--- src/rtl/axi_wr_master_if.sv ---
// AW/W/B channel bundle between the DMA write initiator and an AXI3 write slave.
// The master modport drives address/data and accepts responses; the slave modport is the mirror.
interface axi_wr_master_if;
  logic        AWVALID;
  logic        AWREADY;
  logic [31:0] AWADDR;
  logic [3:0]  AWLEN;
  logic [2:0]  AWSIZE;
  logic [1:0]  AWBURST;
  logic [3:0]  AWID;

  logic        WVALID;
  logic        WREADY;
  logic [63:0] WDATA;
  logic [7:0]  WSTRB;
  logic        WLAST;
  logic [3:0]  WID;

  logic        BVALID;
  logic        BREADY;
  logic [1:0]  BRESP;
  logic [3:0]  BID;

  modport master (
    output AWVALID, AWADDR, AWLEN, AWSIZE, AWBURST, AWID,
    input  AWREADY,
    output WVALID, WDATA, WSTRB, WLAST, WID,
    input  WREADY,
    output BREADY,
    input  BVALID, BRESP, BID
  );

  modport slave (
    input  AWVALID, AWADDR, AWLEN, AWSIZE, AWBURST, AWID,
    output AWREADY,
    input  WVALID, WDATA, WSTRB, WLAST, WID,
    output WREADY,
    input  BREADY,
    output BVALID, BRESP, BID
  );
endinterface

--- src/rtl/axi_wr_master.sv ---
// AXI3 write initiator: one INCR burst of 64-bit beats per command, with 4KB
// boundary rejection, W pass-through from the data source, and B-response checking.
module axi_wr_master #(
  parameter logic [3:0] AWID = 4'h0,
  parameter logic [1:0] OKAY = 2'b00
) (
  input  logic                   clk,
  input  logic                   rst,
  input  logic                   cmd_valid_i,
  output logic                   cmd_ready_o,
  input  logic [31:0]            cmd_addr_i,
  input  logic [3:0]             cmd_len_i,
  input  logic                   src_valid_i,
  output logic                   src_ready_o,
  input  logic [63:0]            src_data_i,
  axi_wr_master_if.master        axi,
  output logic                   busy_o,
  output logic                   done_o,
  output logic                   err_o
);

  typedef enum logic [1:0] {
    IDLE = 2'd0,
    ADDR = 2'd1,
    DATA = 2'd2,
    RESP = 2'd3
  } state_t;

  state_t      state_q, state_d;
  logic [31:0] addr_q, addr_d;
  logic [3:0]  len_q, len_d;
  logic [3:0]  beat_cnt_q, beat_cnt_d;
  logic        cmd_ready_q, cmd_ready_d;
  logic        done_q, done_d;
  logic        err_q, err_d;

  logic        cmd_hs;
  logic        w_hs;
  logic [31:0] addr_aligned;
  logic [4:0]  burst_beats;
  logic [12:0] end_offset;
  logic        crosses_4k;

  assign cmd_hs       = cmd_valid_i & cmd_ready_q;
  assign w_hs         = (state_q == DATA) & src_valid_i & axi.WREADY;
  assign addr_aligned = cmd_addr_i & 32'hFFFF_FFF8;
  assign burst_beats  = {1'b0, cmd_len_i} + 5'd1;

  // Byte offset one past the last beat within the 4KB page; anything beyond 4096 spills over.
  assign end_offset   = {1'b0, addr_aligned[11:0]} + {5'b0, burst_beats, 3'b000};
  assign crosses_4k   = (end_offset > 13'd4096);

  always_ff @(posedge clk or posedge rst) begin
    if (rst) begin
      state_q     <= IDLE;
      addr_q      <= 32'h0;
      len_q       <= 4'h0;
      beat_cnt_q  <= 4'h0;
      cmd_ready_q <= 1'b0;
      done_q      <= 1'b0;
      err_q       <= 1'b0;
    end else begin
      state_q     <= state_d;
      addr_q      <= addr_d;
      len_q       <= len_d;
      beat_cnt_q  <= beat_cnt_d;
      cmd_ready_q <= cmd_ready_d;
      done_q      <= done_d;
      err_q       <= err_d;
    end
  end

  always_comb begin
    state_d    = state_q;
    addr_d     = addr_q;
    len_d      = len_q;
    beat_cnt_d = beat_cnt_q;
    done_d     = 1'b0;
    err_d      = 1'b0;

    case (state_q)
      IDLE: begin
        if (cmd_hs) begin
          addr_d     = addr_aligned;
          len_d      = cmd_len_i;
          beat_cnt_d = 4'h0;
          if (crosses_4k) begin
            err_d = 1'b1;
          end else begin
            state_d = ADDR;
          end
        end
      end
      ADDR: begin
        if (axi.AWREADY) begin
          state_d = DATA;
        end
      end
      DATA: begin
        if (w_hs) begin
          beat_cnt_d = beat_cnt_q + 4'd1;
          if (beat_cnt_q == len_q) begin
            state_d = RESP;
          end
        end
      end
      RESP: begin
        if (axi.BVALID) begin
          done_d  = 1'b1;
          err_d   = (axi.BRESP != OKAY) || (axi.BID != AWID);
          state_d = IDLE;
        end
      end
      default: state_d = IDLE;
    endcase

    // Ready only after a full cycle spent in IDLE, so it rises the cycle after a return.
    cmd_ready_d = (state_q == IDLE) && (state_d == IDLE);
  end

  assign cmd_ready_o = cmd_ready_q;
  assign busy_o      = (state_q != IDLE);
  assign done_o      = done_q;
  assign err_o       = err_q;

  assign axi.AWVALID = (state_q == ADDR);
  assign axi.AWADDR  = addr_q;
  assign axi.AWLEN   = len_q;
  assign axi.AWSIZE  = 3'b011;
  assign axi.AWBURST = 2'b01;
  assign axi.AWID    = AWID;

  assign axi.WVALID  = (state_q == DATA) & src_valid_i;
  assign axi.WDATA   = (state_q == DATA) ? src_data_i : 64'h0;
  assign axi.WSTRB   = 8'hFF;
  assign axi.WLAST   = (state_q == DATA) & src_valid_i & (beat_cnt_q == len_q);
  assign axi.WID     = AWID;
  assign src_ready_o = (state_q == DATA) & axi.WREADY;

  assign axi.BREADY  = (state_q == RESP);

endmodule

--- src/flat_wrapper.sv ---
// flat-port wrapper written by rule: the top's interface ports become plain ports
module axi_wr_master_flat 
#(
  parameter logic [3:0] AWID = 4'h0,
  parameter logic [1:0] OKAY = 2'b00
)
  (clk, rst, cmd_valid_i, cmd_ready_o, cmd_addr_i, cmd_len_i, src_valid_i, src_ready_o, src_data_i, busy_o, done_o, err_o, axi_AWVALID, axi_AWADDR, axi_AWLEN, axi_AWSIZE, axi_AWBURST, axi_AWID, axi_AWREADY, axi_WVALID, axi_WDATA, axi_WSTRB, axi_WLAST, axi_WID, axi_WREADY, axi_BREADY, axi_BVALID, axi_BRESP, axi_BID);
  axi_wr_master_if axi_i ();
  input  logic clk;
  input  logic rst;
  input  logic cmd_valid_i;
  output logic cmd_ready_o;
  input  logic [31:0] cmd_addr_i;
  input  logic [3:0] cmd_len_i;
  input  logic src_valid_i;
  output logic src_ready_o;
  input  logic [63:0] src_data_i;
  output logic busy_o;
  output logic done_o;
  output logic err_o;
  output wire logic [$bits(axi_i.AWVALID)-1:0] axi_AWVALID;
  output wire logic [$bits(axi_i.AWADDR)-1:0] axi_AWADDR;
  output wire logic [$bits(axi_i.AWLEN)-1:0] axi_AWLEN;
  output wire logic [$bits(axi_i.AWSIZE)-1:0] axi_AWSIZE;
  output wire logic [$bits(axi_i.AWBURST)-1:0] axi_AWBURST;
  output wire logic [$bits(axi_i.AWID)-1:0] axi_AWID;
  input wire logic [$bits(axi_i.AWREADY)-1:0] axi_AWREADY;
  output wire logic [$bits(axi_i.WVALID)-1:0] axi_WVALID;
  output wire logic [$bits(axi_i.WDATA)-1:0] axi_WDATA;
  output wire logic [$bits(axi_i.WSTRB)-1:0] axi_WSTRB;
  output wire logic [$bits(axi_i.WLAST)-1:0] axi_WLAST;
  output wire logic [$bits(axi_i.WID)-1:0] axi_WID;
  input wire logic [$bits(axi_i.WREADY)-1:0] axi_WREADY;
  output wire logic [$bits(axi_i.BREADY)-1:0] axi_BREADY;
  input wire logic [$bits(axi_i.BVALID)-1:0] axi_BVALID;
  input wire logic [$bits(axi_i.BRESP)-1:0] axi_BRESP;
  input wire logic [$bits(axi_i.BID)-1:0] axi_BID;
  assign axi_AWVALID = axi_i.AWVALID;
  assign axi_AWADDR = axi_i.AWADDR;
  assign axi_AWLEN = axi_i.AWLEN;
  assign axi_AWSIZE = axi_i.AWSIZE;
  assign axi_AWBURST = axi_i.AWBURST;
  assign axi_AWID = axi_i.AWID;
  assign axi_i.AWREADY = axi_AWREADY;
  assign axi_WVALID = axi_i.WVALID;
  assign axi_WDATA = axi_i.WDATA;
  assign axi_WSTRB = axi_i.WSTRB;
  assign axi_WLAST = axi_i.WLAST;
  assign axi_WID = axi_i.WID;
  assign axi_i.WREADY = axi_WREADY;
  assign axi_BREADY = axi_i.BREADY;
  assign axi_i.BVALID = axi_BVALID;
  assign axi_i.BRESP = axi_BRESP;
  assign axi_i.BID = axi_BID;
  axi_wr_master #(.AWID(AWID), .OKAY(OKAY)) u_core (.clk(clk), .rst(rst), .cmd_valid_i(cmd_valid_i), .cmd_ready_o(cmd_ready_o), .cmd_addr_i(cmd_addr_i), .cmd_len_i(cmd_len_i), .src_valid_i(src_valid_i), .src_ready_o(src_ready_o), .src_data_i(src_data_i), .axi(axi_i), .busy_o(busy_o), .done_o(done_o), .err_o(err_o));
endmodule
--- config.mk ---
export PLATFORM = asap7
export DESIGN_NAME = axi_wr_master_flat
export DESIGN_NICKNAME = d
export VERILOG_FILES = /design/src/rtl/axi_wr_master_if.sv /design/src/rtl/axi_wr_master.sv /design/src/flat_wrapper.sv
export SDC_FILE = /design/constraint.sdc
export NUM_CORES = 1
export LEC_CHECK = 0
export ABC_AREA = 1
export BUFFER_PORTS_ARGS = -buffer_cell BUFx2_ASAP7_75t_R
export CAP_MARGIN = 5
export CORE_UTILIZATION = 47
export CORNER = TC
export DETAILED_ROUTE_END_ITERATION = 6
export PLACE_DENSITY = 0.95
export SETUP_SLACK_MARGIN = 2.0
export SLEW_MARGIN = 0
export SYNTH_ARGS = -nofsm -noshare
export SYNTH_HDL_FRONTEND = slang
export SYNTH_SLANG_ARGS = --single-unit
--- constraint.sdc ---
# times in ps, capacitances in fF
create_clock -name clk -period 350 [get_ports clk]
set_input_delay 70 -clock clk [delete_from_list [all_inputs] [get_ports clk]]
set_output_delay 70 -clock clk [all_outputs]
set_load 5 [all_outputs]
--- asap7_excerpts/config.mk ---
# Some lines of asap7/config.mk
# The design's config.mk overrides what is set with ?=.
export DONT_USE_CELLS          = *x1p*_ASAP7* *xp*_ASAP7*
export DONT_USE_CELLS          += SDF* ICG*
export IO_PLACER_H             ?= M4
export IO_PLACER_V             ?= M5
export MIN_ROUTING_LAYER       ?= M2
export MIN_CLK_ROUTING_LAYER   ?= M4
export MAX_ROUTING_LAYER       ?= M7
--- asap7_excerpts/tech.lef ---
# Some lines of asap7/lef/asap7_tech_1x_201209.lef
LAYER M2
  TYPE ROUTING ;
  DIRECTION HORIZONTAL ;
  WIDTH 0.018 ;
  PITCH 0.045 0.036 ;
END M2
LAYER M3
  TYPE ROUTING ;
  DIRECTION VERTICAL ;
  PITCH 0.036 ;
  WIDTH 0.018 ;
END M3
LAYER M4
  TYPE ROUTING ;
  DIRECTION HORIZONTAL ;
  PITCH 0.048 ;
  WIDTH 0.024 ;
END M4
LAYER M5
  TYPE ROUTING ;
  DIRECTION VERTICAL ;
  PITCH 0.048 ;
  WIDTH 0.024 ;
END M5
LAYER M6
  TYPE ROUTING ;
  DIRECTION HORIZONTAL ;
  PITCH 0.064 ;
  WIDTH 0.032 ;
END M6
LAYER M7
  TYPE ROUTING ;
  DIRECTION VERTICAL ;
  PITCH 0.064 ;
  WIDTH 0.032 ;
  TYPE ROUTING ;
  DIRECTION VERTICAL ;
END M7
# Some lines of asap7/lef/asap7sc7p5t_28_R_1x_220121a.lef
SITE asap7sc7p5t
  CLASS CORE ;
  SIZE 0.054 BY 0.270 ;
END asap7sc7p5t
--- asap7_excerpts/setRC.tcl ---
# Some lines of asap7/setRC.tcl
# Resistance in kohm and capacitance in fF, per um of wire. Final timing uses extracted values instead.
set_layer_rc -layer M2 -resistance 4.62311E-02 -capacitance 1.84542E-01
set_layer_rc -layer M3 -resistance 3.63251E-02 -capacitance 1.53955E-01
set_layer_rc -layer M4 -resistance 2.03083E-02 -capacitance 1.89434E-01
set_layer_rc -layer M5 -resistance 1.93005E-02 -capacitance 1.71593E-01
set_layer_rc -layer M6 -resistance 1.18619E-02 -capacitance 1.76146E-01
set_layer_rc -layer M7 -resistance 1.25311E-02 -capacitance 1.47030E-01
set_wire_rc -signal -resistance 3.23151E-02 -capacitance 1.73323E-01
set_wire_rc -clock -resistance 5.13971E-02 -capacitance 1.44549E-01
--- asap7_excerpts/cells.lib ---
/* An excerpt, not the whole library; the values are those that the flow read. Cells: for some kinds
   of gate, the type with the most total area after synthesis (run 1). It also covers part of the
   worst setup path after layout (run 1). Some of that path's arcs have their delay table, in full.
   Further tables are examples, with their first few index points only. All files have the units and
   conditions of the first. Everything else is left out. */
/* asap7/lib/NLDM/asap7sc7p5t_AO_RVT_TT_nldm_211120.lib.gz */
library (asap7sc7p5t_AO_RVT_TT_nldm_211120) {
  delay_model : table_lookup;
  capacitive_load_unit (1,ff);
  leakage_power_unit : "1pW";
  time_unit : "1ps";
  voltage_unit : "1V";
  input_threshold_pct_fall : 50;
  input_threshold_pct_rise : 50;
  nom_temperature : 25;
  nom_voltage : 0.7;
  output_threshold_pct_fall : 50;
  output_threshold_pct_rise : 50;
  slew_lower_threshold_pct_fall : 10;
  slew_lower_threshold_pct_rise : 10;
  slew_upper_threshold_pct_fall : 90;
  slew_upper_threshold_pct_rise : 90;
  operating_conditions (PVT_0P7V_25C) {
    process : 1;
    temperature : 25;
    voltage : 0.7;
  }
  cell (AO21x1_ASAP7_75t_R) {
    area : 0.08748;
    leakage_power () {
      value : 121.333;
    }
    pin (Y) {
      direction : output;
      function : "(A1 * A2) + (B)";
    }
    pin (A1) {
      direction : input;
      capacitance : 0.556025;
    }
    pin (A2) {
      direction : input;
      capacitance : 0.57002;
    }
    pin (B) {
      direction : input;
      capacitance : 0.570737;
    }
  }
}
/* asap7/lib/NLDM/asap7sc7p5t_SEQ_RVT_TT_nldm_220123.lib */
library (asap7sc7p5t_SEQ_RVT_TT_nldm_220123) {
  lu_table_template (delay_template_7x7) {
    variable_1 : input_net_transition;
    variable_2 : total_output_net_capacitance;
  }
  power_lut_template (passive_power_template_7x1) {
    variable_1 : input_transition_time;
  }
  cell (DFFASRHQNx1_ASAP7_75t_R) {
    area : 0.37908;
    leakage_power () {
      value : 288.555;
    }
    pin (QN) {
      direction : output;
      function : "IQN";
      timing () {
        related_pin : "CLK";
        timing_sense : non_unate;
        timing_type : rising_edge;
        cell_rise (delay_template_7x7) {
          index_1 ("5, 10, 20, 40, 80, 160, 320");
          index_2 ("0.72, 1.44, 2.88, 5.76, 11.52, 23.04, 46.08");
          values ( \
            "51.286, 56.4726, 65.0016, 79.1087, 103.387, 149.391, 240.437", \
            "53.0107, 58.1956, 66.7304, 80.8384, 105.117, 151.12, 242.151", \
            "56.3661, 61.5683, 70.0939, 84.197, 108.496, 154.343, 245.679", \
            "61.9452, 67.1315, 75.668, 89.7751, 114.05, 160.054, 251.087", \
            "69.8395, 75.034, 83.5705, 97.6775, 121.97, 167.944, 259.157", \
            "80.5917, 85.7686, 94.3048, 108.414, 132.658, 178.637, 269.669", \
            "94.6007, 99.7828, 108.309, 122.414, 146.703, 192.672, 283.54" \
          );
        }
      }
    }
    pin (CLK) {
      direction : input;
      capacitance : 0.462899;
      internal_power () {
        when : "(!D * !RESETN * !SETN * !QN)";
        rise_power (passive_power_template_7x1) {
          index_1 ("5, 10, 20");
          values ( \
            "0.267014, 0.264108, 0.259228" \
          );
        }
      }
    }
    pin (D) {
      direction : input;
      capacitance : 0.561679;
    }
    pin (RESETN) {
      direction : input;
      capacitance : 0.73979;
    }
    pin (SETN) {
      direction : input;
      capacitance : 1.07945;
    }
    ff (IQN,IQNN) {
      clear : "!SETN";
      clocked_on : "CLK";
      next_state : "!D";
      preset : "!RESETN";
    }
  }
}
/* asap7/lib/NLDM/asap7sc7p5t_SIMPLE_RVT_TT_nldm_211120.lib.gz */
library (asap7sc7p5t_SIMPLE_RVT_TT_nldm_211120) {
  lu_table_template (delay_template_7x7_x1) {
    variable_1 : input_net_transition;
    variable_2 : total_output_net_capacitance;
  }
  cell (AND3x1_ASAP7_75t_R) {
    area : 0.08748;
    leakage_power () {
      value : 100.76;
    }
    pin (Y) {
      direction : output;
      function : "(A * B * C)";
      timing () {
        related_pin : "B";
        timing_sense : positive_unate;
        timing_type : combinational;
        cell_rise (delay_template_7x7_x1) {
          index_1 ("5, 10, 20, 40, 80, 160, 320");
          index_2 ("0.72, 1.44, 2.88, 5.76, 11.52, 23.04, 46.08");
          values ( \
            "22.9573, 26.7061, 33.1734, 44.982, 67.8443, 113.285, 204.001", \
            "24.1001, 27.8392, 34.2918, 46.1185, 68.9829, 114.424, 205.138", \
            "26.3619, 30.0796, 36.5231, 48.3377, 71.2109, 116.645, 207.375", \
            "30.2558, 34.1009, 40.6426, 52.5282, 75.4107, 120.863, 211.598", \
            "36.0929, 39.9638, 46.6283, 58.6928, 81.8073, 127.282, 218.033", \
            "44.0733, 48.1499, 54.9234, 67.0659, 90.2441, 136.11, 226.82", \
            "55.2132, 59.7234, 66.812, 79.244, 102.313, 148.075, 239.221" \
          );
        }
      }
    }
    pin (A) {
      direction : input;
      capacitance : 0.589755;
    }
    pin (B) {
      direction : input;
      capacitance : 0.553015;
    }
    pin (C) {
      direction : input;
      capacitance : 0.55229;
    }
  }
}
### Word level (Yosys, flattened, before mapping)

Cells that the tools add are included.

* $add $sub $neg: 3
* multiply operators: 0
* div/mod/pow operators: 0
* order comparisons: 1
* equal/unequal tests: 6
* shift-type cells: 0
* multiplexer cells: 17
* bitwise gates (word level): 5
* reduce and logical (&&, ||, !) cells: 10

Operators by type and width (number)
* 64-bit 2-to-1 mux: 1
* 12-bit by 8-bit adder with 13-bit output: 1
* 13-bit greater-than comparator, second input constant: 1
* 2-bit 2-to-1 mux: 6
* 4-bit 2-to-1 mux: 2
* 2-bit case mux with 4 select lines: 1
* 4-bit case mux with 2 select lines: 1
* 2-bit nonzero test: 3
* 4-bit by 1-bit adder with 5-bit output, second input constant: 1
* 1-bit bitwise AND: 5
* 1-bit 2-to-1 mux: 5
* 4-bit by 1-bit adder with 4-bit output, second input constant: 1
* 2-bit == test, second input constant: 2
* 4-bit == test: 1
* 2-bit zero test: 2
* 2-bit by 1-bit inequality test with 1-bit output, second input constant: 2
* 4-bit nonzero test: 1
* 3-bit AND reduction: 1
* 2-bit by 1-bit == test with 1-bit output, second input constant: 1
* 1-bit case mux with 2 select lines: 1
* 2-bit AND reduction: 1
* 1-bit logical AND: 1
* 1-bit logical OR: 1

* register bits: 42
* bits in latches: 0
* memory bits (writable): 0
* bits in read-only memories: 0
* input bits: 113
* output and inout port bits: 130
* word-level logic and storage cells: 49
* memories kept: 0

### Longest topological paths before layout

Gate-level depths: netlist (run 1).

* depth in word-level cells: 8
* mapped depth: 9
* mapped depth without buffers: 8

### Least setup slack after synthesis (run 1)

Ideal clock, no wire load.

* path kind: register -> output
* start: register u_core.state_q[1]
* end: output port axi_WDATA[13]
* arrival: 211.5 ps
* data required time: 280.0 ps
* slack: 68.5 ps
* cell stages (with the launch flop): 5
* buffers on the path: 2
* cells stage by stage: DFFASRHQNx1 INVx2 BUFx2 BUFx2 AND3x1

* cells in the longest elaborated chain, start to end: 2

Ends and longest elaborated chain
* from (decl): RTL line axi_wr_master.sv:29 `state_t state_q, state_d;`
* from (signal assigned): RTL line axi_wr_master.sv:63 `state_q <= state_d;`
* 2-bit == test: RTL line axi_wr_master.sv:134 `assign axi.WDATA = (state_q == DATA) ? src_data_i : 64'h0;`
* 64-bit 2-to-1 mux: RTL line axi_wr_master.sv:134
* to (decl): RTL line flat_wrapper.sv:29 `output wire logic [$bits(axi_i.WDATA)-1:0] axi_WDATA;`

No other way between the ends.

### Worst setup path after layout (run 1)

* start: register u_core.state_q[0]
* end: output port axi_WDATA[53]

The elaborated chain is that of the path after synthesis.

### Cells and area after synthesis (run 1), for the excerpt's cell types

Cells by type
* DFFASRHQNx1: number 42, area 15.921 um2
* AND3x1: number 66, area 5.774 um2
* AO21x1: number 37, area 3.237 um2
* types not in the excerpt (26): number 237, area 19.377 um2
* all cells: number 382, area 44.309 um2

### Slew, load and delay along the final worst setup path (run 1)

With extracted wires. A load is pins plus wire; the timer also models wire resistance, so a delay can differ from the table's value at that load.

* path kind: register -> output
* clock arrival at the launching flip-flop: 54.7 ps

Arcs
* DFFASRHQNx1: timing arc CLK to QN, transitions rise to rise, wire delay to the input 0.0 ps, slew at the input 39.9 ps, output load 3.90 fF, arc delay 80.5 ps, output arrival 135.2 ps
* BUFx4f: timing arc A to Y, transitions rise to rise, wire delay to the input 0.4 ps, slew at the input 49.3 ps, output load 28.12 fF, arc delay 50.3 ps, output arrival 185.9 ps
* AND3x1: timing arc B to Y, transitions rise to rise, wire delay to the input 9.5 ps, slew at the input 77.0 ps, output load 0.86 fF, arc delay 36.4 ps, output arrival 231.8 ps
* BUFx2: timing arc A to Y, transitions rise to rise, wire delay to the input 0.1 ps, slew at the input 15.1 ps, output load 5.27 fF, arc delay 28.5 ps, output arrival 260.4 ps

* arrival: 261.2 ps
* data required time: 280.0 ps
* slack: 18.8 ps

==> results of run 1 <==
[metrics by stage]
step | power (mW) | utilization
2_1_floorplan | 0.847 | -
3_3_place_gp | 1.00 | 0.671
3_5_place_dp | 1.01 | 0.671
4_1_cts | 1.09 | 0.682
5_1_grt | 1.13 | 0.685
6_report | 1.10 | 0.685
[critical path, cell delays in order (launching register included)]
cell and delay (ps):
DFFASRHQNx1 80, BUFx4f 50, AND3x1 36, BUFx2 29
[sequential cells by signal, summed over array words and instances (netlist names)]
signal,cells
u_core.axi.AWADDR,29
u_core.axi.AWLEN,4
u_core.beat_cnt_q,4
u_core.state_q,2
u_core.cmd_ready_o,1
u_core.done_o,1
u_core.err_o,1
[report_power, final]
group | internal, mW | switching (mW)
combinational | 0.300 | 0.468
clock | 0.0312 | 0.0477
sequential | 0.221 | 0.0281
total | 0.552 | 0.544
[cell type report]
cell class | count | area (sq um)
Clock buffer | 7 | 0.642
Clock inverter | 1 | 0.102
Fill cell | 523 | 28.7
Inverter | 61 | 2.74
Multi-Input combinational cell | 225 | 21.5
Sequential cell | 42 | 15.9
Tap cell | 70 | 2.04
Tie cell | 66 | 2.89
Timing Repair Buffer | 225 | 16.8
[logic make-up (layout without fill, tap and decap cells)]
| logic type | count (synthesis) | after routing |
|---|---|---|
| other cells | 2 | 66 |
| flops | 42 | 42 |
| simple gates | 152 | 152 |
| xor+xnor | 6 | 6 |
| compound gates | 67 | 67 |
| buf+inv | 113 | 294 |
[synth_stat cells]
cell type	count	area share
AND2x2	29	0.057
INVx3	1	0.0016
NAND3x1	1	0.0036
AO21x1	37	0.073
AOI21x1	12	0.032
OAI21x1	12	0.032
AO22x1	1	0.0030
TIELOx1	1	0.00099
INVx2	2	0.0026
NOR3x1	2	0.0072
OR3x1	3	0.0059
NAND2x2	2	0.0066
BUFx6f	2	0.0066
DFFASRHQNx1	42	0.36
XNOR2x2	5	0.018
BUFx2	44	0.072
OR4x1	1	0.0023
BUFx4f	1	0.0026
NAND2x1	20	0.039
AND3x1	66	0.13
BUFx3	5	0.0099
OAI22x1	2	0.0066
XOR2x2	1	0.0036
NOR2x2	2	0.0066
NOR2x1	26	0.051
OA211x2	2	0.0053
TIEHIx1	1	0.00099
INVx1	58	0.057
OA21x2	1	0.0023
[worst paths after layout]
kind	start	end	slack, ps
worst min register to register	u_core.axi.AWADDR[4]	u_core.axi.AWADDR[4]	69
max in group asynchronous	rst	u_core.axi.AWADDR[5]	261
worst max-delay path	u_core.state_q[0]	axi_WDATA[53]	19
min in group asynchronous	rst	u_core.axi.AWADDR[30]	48
worst min-delay path	cmd_addr_i[23]	u_core.axi.AWADDR[23]	27
worst max register to register	u_core.state_q[0]	u_core.beat_cnt_q[0]	63
[layer usage]
layer,vias up,global-route usage
M6,0,0
M5,0,0.0566
M2,2036,0.210
M3,355,0.215
M4,141,0.0303
M1,1598,-
M7,-,0
[cell usage in the layout, fill, tap and decap left out, drive strengths merged, types with 2 or more instances in the layout]
cell type and instances:
NAND2 22, AND3 66, AOI21 12, TIELO 13
OAI22 2, AO21 37, NOR2 28, INV 62
OA211 2, OAI21 12, DFFASRHQN 42, NOR3 2
XNOR2 5, AND2 29, TIEHI 53, OR3 3
BUF 232
[what timing repair did]
item,in CTS,in global routing
setup buffers,1,4
resized for setup,4,0
setup endpoints to repair,52,51
==> run metrics, run 1 <==
status complete, no violations; Crit. End Element output port; simple-gate share of the synthesized area 0.311; share of cells above drive strength 1 0.443; M2 WL roughly 400 microns; DP Area roughly 61 sq um; uppermost layer routed M5; routed length on M3 577 microns; die area ~140 sq um; min Tclk post-route 331 ps; drt pass-1 iters 3; Syn Area/Cell between 0.1 and 0.15 sq um; Finished Cell Area approximately 63 sq um; Die H 11.7 microns; DP HPWL 1.04 mm; area grow syn2layout 41.3%; crit path kind reg -> out; clock slew at reported path FFs 40 ps; Worst Path Max Fanout 44; Compound-Gate Fraction of Synth Area 0.153; global-route wire length before repair 1.87 mm; Place WS between 30 and 40 ps; routed wl M4 approximately 140 microns; FMAX slightly above 3000 MHz; Max clock buf depth 2; Starting DRT DRC Count 109; LEAKAGE between 40 and 50 nW; Worst-Margin Slew 132 ps; pin count of the biggest net entering global routing 52; CTS buffer count 5; global route overflow 0; endpoints failing hold 0; PortBufs 215; H-tree depth 2; Placer Congestion approximately 0.55; worst min-delay path class in -> reg; Ys Warns 1; Synth Register Bits between 40 and 50; setup ws final around 19 ps; critical path arrival between 200 and 300 ps; CTS tree done; Slew headroom 0.588; Nets between 700 and 800; CP Launch Type register; Inst Count DP 684; register area share after synthesis 0.359; setup tns final 0 ps; post-synthesis xor/xnor area fraction 0.0217; via count 4130; I/O pins roughly 240; vias per std cell 5.93; Clock Tree Root BUFx2; largest family of logic cells by synthesized area simple AND/OR/NAND/NOR gates; Min-Delay Path Depth 2; crit share post-route 0.946; DR DRC count 0; Clk Latency, worst-skew pair approximately 55 ps; total wire length 1.24 mm; hold slack final 26.9 ps; Rows 35; Max Slew Vio Count 0; worst r2r path cells 6; Initial Utilization 0.485; CTS Hold Bufs 0; max_cap viols 0; RSZ-0062 raised after global routing no; Yosys cell types 29; cells after synthesis roughly 380; GRT Total Usage 0.104; core area 91.3 sq um; Clock Sinks 42; Finish-stage setup viols 0; per-cell routed wire length 1.78 microns; post-synthesis adder-cell area fraction 0; post-synthesis cell area 44.3 sq um; Die W around 12 microns; Layout Cells excl Fill around 700; post-route ant nets 0; number of global-route vias before repair between 3000 and 4000; Pwr Density about 18000 mW/mm^2; Crit path required time 280 ps; maximum vdd ir drop about 5.6 mV; final setup skew just under 5 ps; antenna cell count 0
No activity file was read; power rests on OpenSTA's default activity.
==> inputs of run 2 (changes only) <==
CORE_UTILIZATION = 40   (was 47)
PLACE_DENSITY = 0.86   (was 0.95)
==> run 2 against run 1 <==
Effect of this change: critical path depth is 1 higher; via count fell by 1.5%; fmax fell by 0.86%; routed wire length is 0.89% higher; first-iteration DRC count decreased by 68%; clock power down 15%; total power is 0.11% higher; global-route usage decreased by 1.4 points; combinational power rose by 2%; worst setup slack worse by 2.9 ps; critical path type unchanged.
==> run metrics, run 2 (synthesized netlist as in run 1, its figures left out) <==
via count 4069 (was 4130); global route overflow 0 (unchanged); clock slew at reported path FFs 41 ps (was 40 ps); Max clock buf depth 2 (unchanged); M2 WL 369 microns (was 399 microns); Max Slew Vio Count 0 (unchanged); Placer Congestion 0.560 (was 0.549); Die H 12.5 microns (was 11.7 microns); vias per std cell 5.77 (was 5.93); core area 107 sq um (was 91.3 sq um); worst r2r path cells 6 (unchanged); FMAX 2990 MHz (was 3020 MHz); crit share post-route 0.955 (was 0.946); PortBufs 215 (unchanged); Pwr Density 17400 mW/mm^2 (was 17500 mW/mm^2); setup ws final 15.9 ps (was 18.8 ps); max_cap viols 0 (unchanged); Rows 38 (was 35); Die W 12.5 microns (was 11.7 microns); Worst-Margin Slew 127 ps (was 132 ps); endpoints failing hold 0 (unchanged); setup tns final 0 ps (unchanged); total wire length 1.25 mm (was 1.24 mm); global-route wire length before repair 1.86 mm (was 1.87 mm); routed length on M3 582 microns (was 577 microns); crit path kind reg -> out (unchanged); slowest CP cell DFFASRHQNx1 (unchanged); Slew headroom 0.602 (was 0.588); most frequent cells in the layout 221 x BUFx2, 66 x AND3x1, 58 x INVx1 (unchanged); antenna cell count 0 (unchanged); share of cells above drive strength 1 0.445 (was 0.443); final setup skew 6.25 ps (was 4.86 ps); maximum vdd ir drop 7.48 mV (was 5.62 mV); routed wl M4 193 microns (was 141 microns); number of global-route vias before repair 3984 (was 3974); Place WS 35.3 ps (was 37.9 ps); Clock Sinks 42 (unchanged); Finish-stage setup viols 0 (unchanged); uppermost layer routed M5 (unchanged); RSZ-0062 raised after global routing no (unchanged); Crit path required time 280 ps (about the same); per-cell routed wire length 1.78 microns (about the same); DP HPWL 1.04 mm (about the same); GRT Total Usage 0.0908 (was 0.104); CP Cell Sequence BUFx12, BUFx6f, AND3x1, BUFx2 (was BUFx4f, AND3x1, BUFx2); max FFs per register 29 (unchanged); Min-Delay Path Depth 2 (unchanged); critical path arrival 264 ps (was 261 ps); CP Launch Type register (unchanged); Worst Path Max Fanout 12 (was 44); Initial Utilization 0.412 (was 0.485); Clk Latency, worst-skew pair 55 ps (about the same); drt pass-1 iters 2 (was 3); status complete, no violations (unchanged); crit-path max cell delay 88 ps (was 80 ps); I/O pins 243 (unchanged); Nets 741 (was 739); CTS tree done (unchanged); Starting DRT DRC Count 35 (was 109); CTS buffer count 5 (unchanged); pin count of the biggest net entering global routing 70 (was 52); H-tree depth 2 (unchanged); worst min-delay path class in -> reg (unchanged); LEAKAGE 47.3 nW (was 46.8 nW); DR DRC count 0 (unchanged); CTS Hold Bufs 0 (unchanged); die area 157 sq um (was 137 sq um); Crit. End Element output port (unchanged); area grow syn2layout 42.2% (was 41.3%); post-route ant nets 0 (unchanged); Clock Tree Root BUFx2 (unchanged); min Tclk post-route 334 ps (was 331 ps); commonest non-fill, non-tap cell in the layout BUFx2 (unchanged)
-- run 2: cell count changes in the layout (fill, tap and decap cells not counted), sizes merged --
| cell | change |
|---|---|
| BUF | +1 |
| INV | +1 |
-- run 2: timing repair --
| action | 4_1_cts | 5_1_grt |
|---|---|---|
| gates cloned | 0 | 2 |
| gates resized for setup | 4 | 2 |
| setup buffers | 3 | 2 |
| hold endpoints to repair | 0 | 0 |
| setup endpoints to repair | 55 | 2 |
-- run 2: critical path, delay by kind of cell (launching register included) --
family | cells | cell delay (ps)
and+or+nand+nor | 1 | 29
DFF | 1 | 88
buffers and inverters | 3 | 89
-- run 2: power breakdown --
group / switching [mW] / internal (mW) / total [mW] / leakage (nW)
sequential: 0.0291 / 0.221 / 0.250 / 6.96
combinational: 0.471 / 0.310 / 0.781 / 39.8
clock: 0.0471 / 0.0200 / 0.0671 / 0.588
-- run 2: area by class of cell --
class	count	area, sq um
clock buffer	6	0.437
clock inverter	2	0.160
fill	568	44.5
inverter	61	2.74
multi-input combinational	225	21.5
sequential	42	15.9
tap	76	2.22
tie	66	2.89
timing repair buffer	227	17.1
-- run 2: worst paths after layout --
check | startpoint | end | slack [ps]
worst min register to register | u_core.axi.AWADDR[8] | u_core.axi.AWADDR[8] | 68
min in group asynchronous | rst | u_core.axi.AWADDR[13] | 49
worst max-delay path | u_core.state_q[0] | axi_WDATA[38] | 16
max in group asynchronous | rst | u_core.axi.AWADDR[8] | 261
worst max register to register | u_core.state_q[1] | u_core.axi.AWLEN[1] | 56
worst min-delay path | cmd_addr_i[12] | u_core.axi.AWADDR[12] | 27
-- run 2: per-stage QoR --
step	cell area (sq um)	power, mW	instances	hold WS [ps]	utilization
after global placement	61.5	1.00	690	70.4	0.572
after floorplan	47.1	0.847	446	77.1	-
after CTS	62.5	1.09	701	25.8	0.582
after detailed placement	61.5	1.01	690	70.3	0.572
final	63.0	1.10	705	27.5	0.586
after global routing	63.0	1.14	705	21.4	0.586
-- run 2: routing by layer --
metal	vias up	track usage
M7	-	0
M6	0	0
M5	0	0.0417
M4	125	0.0378
M3	340	0.188
M2	2002	0.177
M1	1602	-
==> inputs of run 3 (changes only) <==
CORE_UTILIZATION = 47   (was 40)
CTS_BUF_LIST = BUFx8_ASAP7_75t_R BUFx16f_ASAP7_75t_R   (was unset)
PLACE_DENSITY = 0.95   (was 0.86)
==> run 3 against run 2 <==
Effect of this change: sequential share of layout area grew 0.18 points; routed wire length shrank 0.88%; sequential power is essentially flat; register-to-register slack gained 14 ps; critical path depth shrank 1; total power grew 1.4%; critical path type unchanged; critical endpoint is now axi_WDATA[43]; highest routed layer unchanged.
==> run metrics, run 3 (synthesized netlist as in run 1, its figures left out) <==
Crit. End Element output port (unchanged); Fill cells 526 (was 568); hold path startpoint cmd_addr_i[29] (was cmd_addr_i[12]); Crit path required time 280 ps (about the same); Nets 736 (was 741); share of cells above drive strength 1 0.439 (was 0.445); M2 GRT Util 0.213 (was 0.177); antenna cell count 0 (unchanged); Max clock buf depth 2 (unchanged); CTS tree done (unchanged); Worst Path Max Fanout 44 (was 12); Psw 546 uW (was 548 uW); min Tclk post-route 340 ps (was 334 ps); FMAX 2940 MHz (was 2990 MHz); clock slew at reported path FFs 19 ps (was 41 ps); slowest CP cell DFFASRHQNx1 (unchanged); via count 4121 (was 4069); M2 WL 395 microns (was 369 microns); Seq pwr share 0.228 (about the same); drt pass-1 iters 3 (was 2); crit share post-route 0.971 (was 0.955); Clock Sinks 42 (unchanged); cell count along the critical path 3 (was 4); Most Used Layer, Global Route M3 (unchanged); Rows 35 (was 38); Worst-Margin Slew 131 ps (was 127 ps); per-cell routed wire length 1.79 microns (was 1.78 microns); Clock Tree Root BUFx8 (was BUFx2); post-route ant nets 0 (unchanged); H-tree depth 2 (unchanged); crit-path max cell delay 82 ps (was 88 ps); core area 91.3 sq um (was 107 sq um); routed length on M3 576 microns (was 582 microns); vias per std cell 5.94 (was 5.77); number of global-route vias before repair 3983 (was 3984); Slew headroom 0.592 (was 0.602); Min-Delay Path Depth 2 (unchanged); total wire length 1.24 mm (was 1.25 mm); Clk Latency, worst-skew pair 48 ps (was 55 ps); area grow syn2layout 41.3% (was 42.2%); PortBufs 215 (unchanged); setup tns final 0 ps (unchanged); clock power share 0.092 (was 0.061); Internal 567 uW (was 550 uW); R2R Path Start u_core.state_q[0] (was u_core.state_q[1]); max FFs per register 29 (unchanged); global-route wire length before repair 1.88 mm (was 1.86 mm); maximum vdd ir drop 5.49 mV (was 7.48 mV); worst r2r path cells 5 (was 6); global routing usage on M3 0.214 (was 0.188); die area 137 sq um (was 157 sq um); pin count of the biggest net entering global routing 52 (was 70); CP Launch Type register (unchanged); Multi-input gate area 21.5 sq um (unchanged); DP HPWL 1.04 mm (about the same); R2R setup slack 70 ps (was 56 ps); Max Slew Vio Count 0 (unchanged); endpoints failing hold 0 (unchanged); critical path arrival 270 ps (was 264 ps); routed wl M4 145 microns (was 193 microns); Largest delay share family, worst path buffers and inverters (unchanged); Placer Congestion 0.549 (was 0.560); DR DRC count 0 (unchanged); CTS buffer count 5 (unchanged); crit path kind reg -> out (unchanged); buffer and inverter count on the worst path 2 (was 3); global route overflow 0 (unchanged); Logic pwr share 0.681 (was 0.711); max_cap viols 0 (unchanged); end of the worst hold path u_core.axi.AWADDR[29] (was u_core.axi.AWADDR[12]); Net Sw Frac 0.490 (was 0.499); CP Cell Sequence BUFx3, AND3x1, BUFx2 (was BUFx12, BUFx6f, AND3x1, BUFx2); worst min-delay path class in -> reg (unchanged); Die H 11.7 microns (was 12.5 microns); Die W 11.7 microns (was 12.5 microns); grt M4 use 0.0303 (was 0.0378); Finished Core Util 0.685 (was 0.586); CTS Hold Bufs 0 (unchanged); Starting DRT DRC Count 88 (was 35); final setup skew 2.15 ps (was 6.25 ps); GRT Total Usage 0.105 (was 0.0908); I/O pins 243 (unchanged); Initial Utilization 0.485 (was 0.412); Critical R2R Capture u_core.axi.AWADDR[22] (was u_core.axi.AWLEN[1]); most frequent cells in the layout 215 x BUFx2, 66 x AND3x1, 59 x INVx1 (was 221 x BUFx2, 66 x AND3x1, 58 x INVx1); LEAKAGE 46.8 nW (was 47.3 nW); RSZ-0062 raised after global routing no (unchanged); Pwr Density 17800 mW/mm^2 (was 17400 mW/mm^2); status complete, no violations (unchanged); commonest non-fill, non-tap cell in the layout BUFx2 (unchanged); Reg area 15.9 sq um (unchanged); Finish-stage setup viols 0 (unchanged)
run 3: cell types whose count changed in the layout (fill, tap and decap cells not counted), sizes merged:
cell / change
INV: +1
BUF: -6
run 3: repair_timing:
item | CTS | global route
gates resized for setup | 1 | 0
endpoints found under the setup margin | 51 | 0
setup buffers | 2 | 0
run 3: worst max-delay path by stage:
stage                 startpoint            end  slack [ps]
2_1_floorplan  u_core.state_q[1]  axi_WDATA[13]          68
3_3_place_gp   u_core.state_q[1]  axi_WDATA[12]          42
3_5_place_dp   u_core.state_q[1]  axi_WDATA[58]          38
4_1_cts        u_core.state_q[0]  axi_WDATA[58]          13
5_1_grt        u_core.state_q[0]  axi_WDATA[43]           4
6_report       u_core.state_q[0]  axi_WDATA[43]          10
run 3: routing by layer:
layer,part of all wire,vias up
M7,0,-
M6,0,0
M5,0.099,0
M4,0.12,141
M3,0.46,362
M2,0.32,2026
M1,-,1592
run 3: final cells by class:
cell class | instances | share of cell area
clock buffers | 5 | 0.0140
clock inverters | 3 | 0.00326
inverters | 61 | 0.0438
multi-input cells | 225 | 0.344
flip-flops and latches | 42 | 0.254
well taps | 70 | 0.0326
tie cells | 66 | 0.0461
repair buffers | 222 | 0.262
run 3: power groups by stage:
stage	logic, mW	registers, mW	clock network, mW
finish	0.758	0.253	0.102
global route	0.785	0.258	0.107
CTS	0.762	0.254	0.103
detailed placement	0.754	0.257	0
global placement	0.745	0.256	0
floorplan	0.596	0.251	0
run 3: worst reg2reg max path: stages (launching register included):
cell and delay [ps]:
DFFASRHQNx1 83, NAND2x2 31, OR3x1 43, BUFx6f 43
AND2x2 48, AO21x1 17
run 3: stage by stage:
step	instance area, sq um	power (mW)	hold WS [ps]	std cells	worst slack, ps
4_1_cts	62.6	1.12	41.6	694	12.8
3_5_place_dp	61.3	1.01	70.7	684	37.9
3_3_place_gp	61.3	1.00	70.2	684	41.8
2_1_floorplan	47.1	0.847	77.1	446	68.5
6_report	62.6	1.11	40.1	694	10.2
5_1_grt	62.6	1.15	39.5	694	4.18
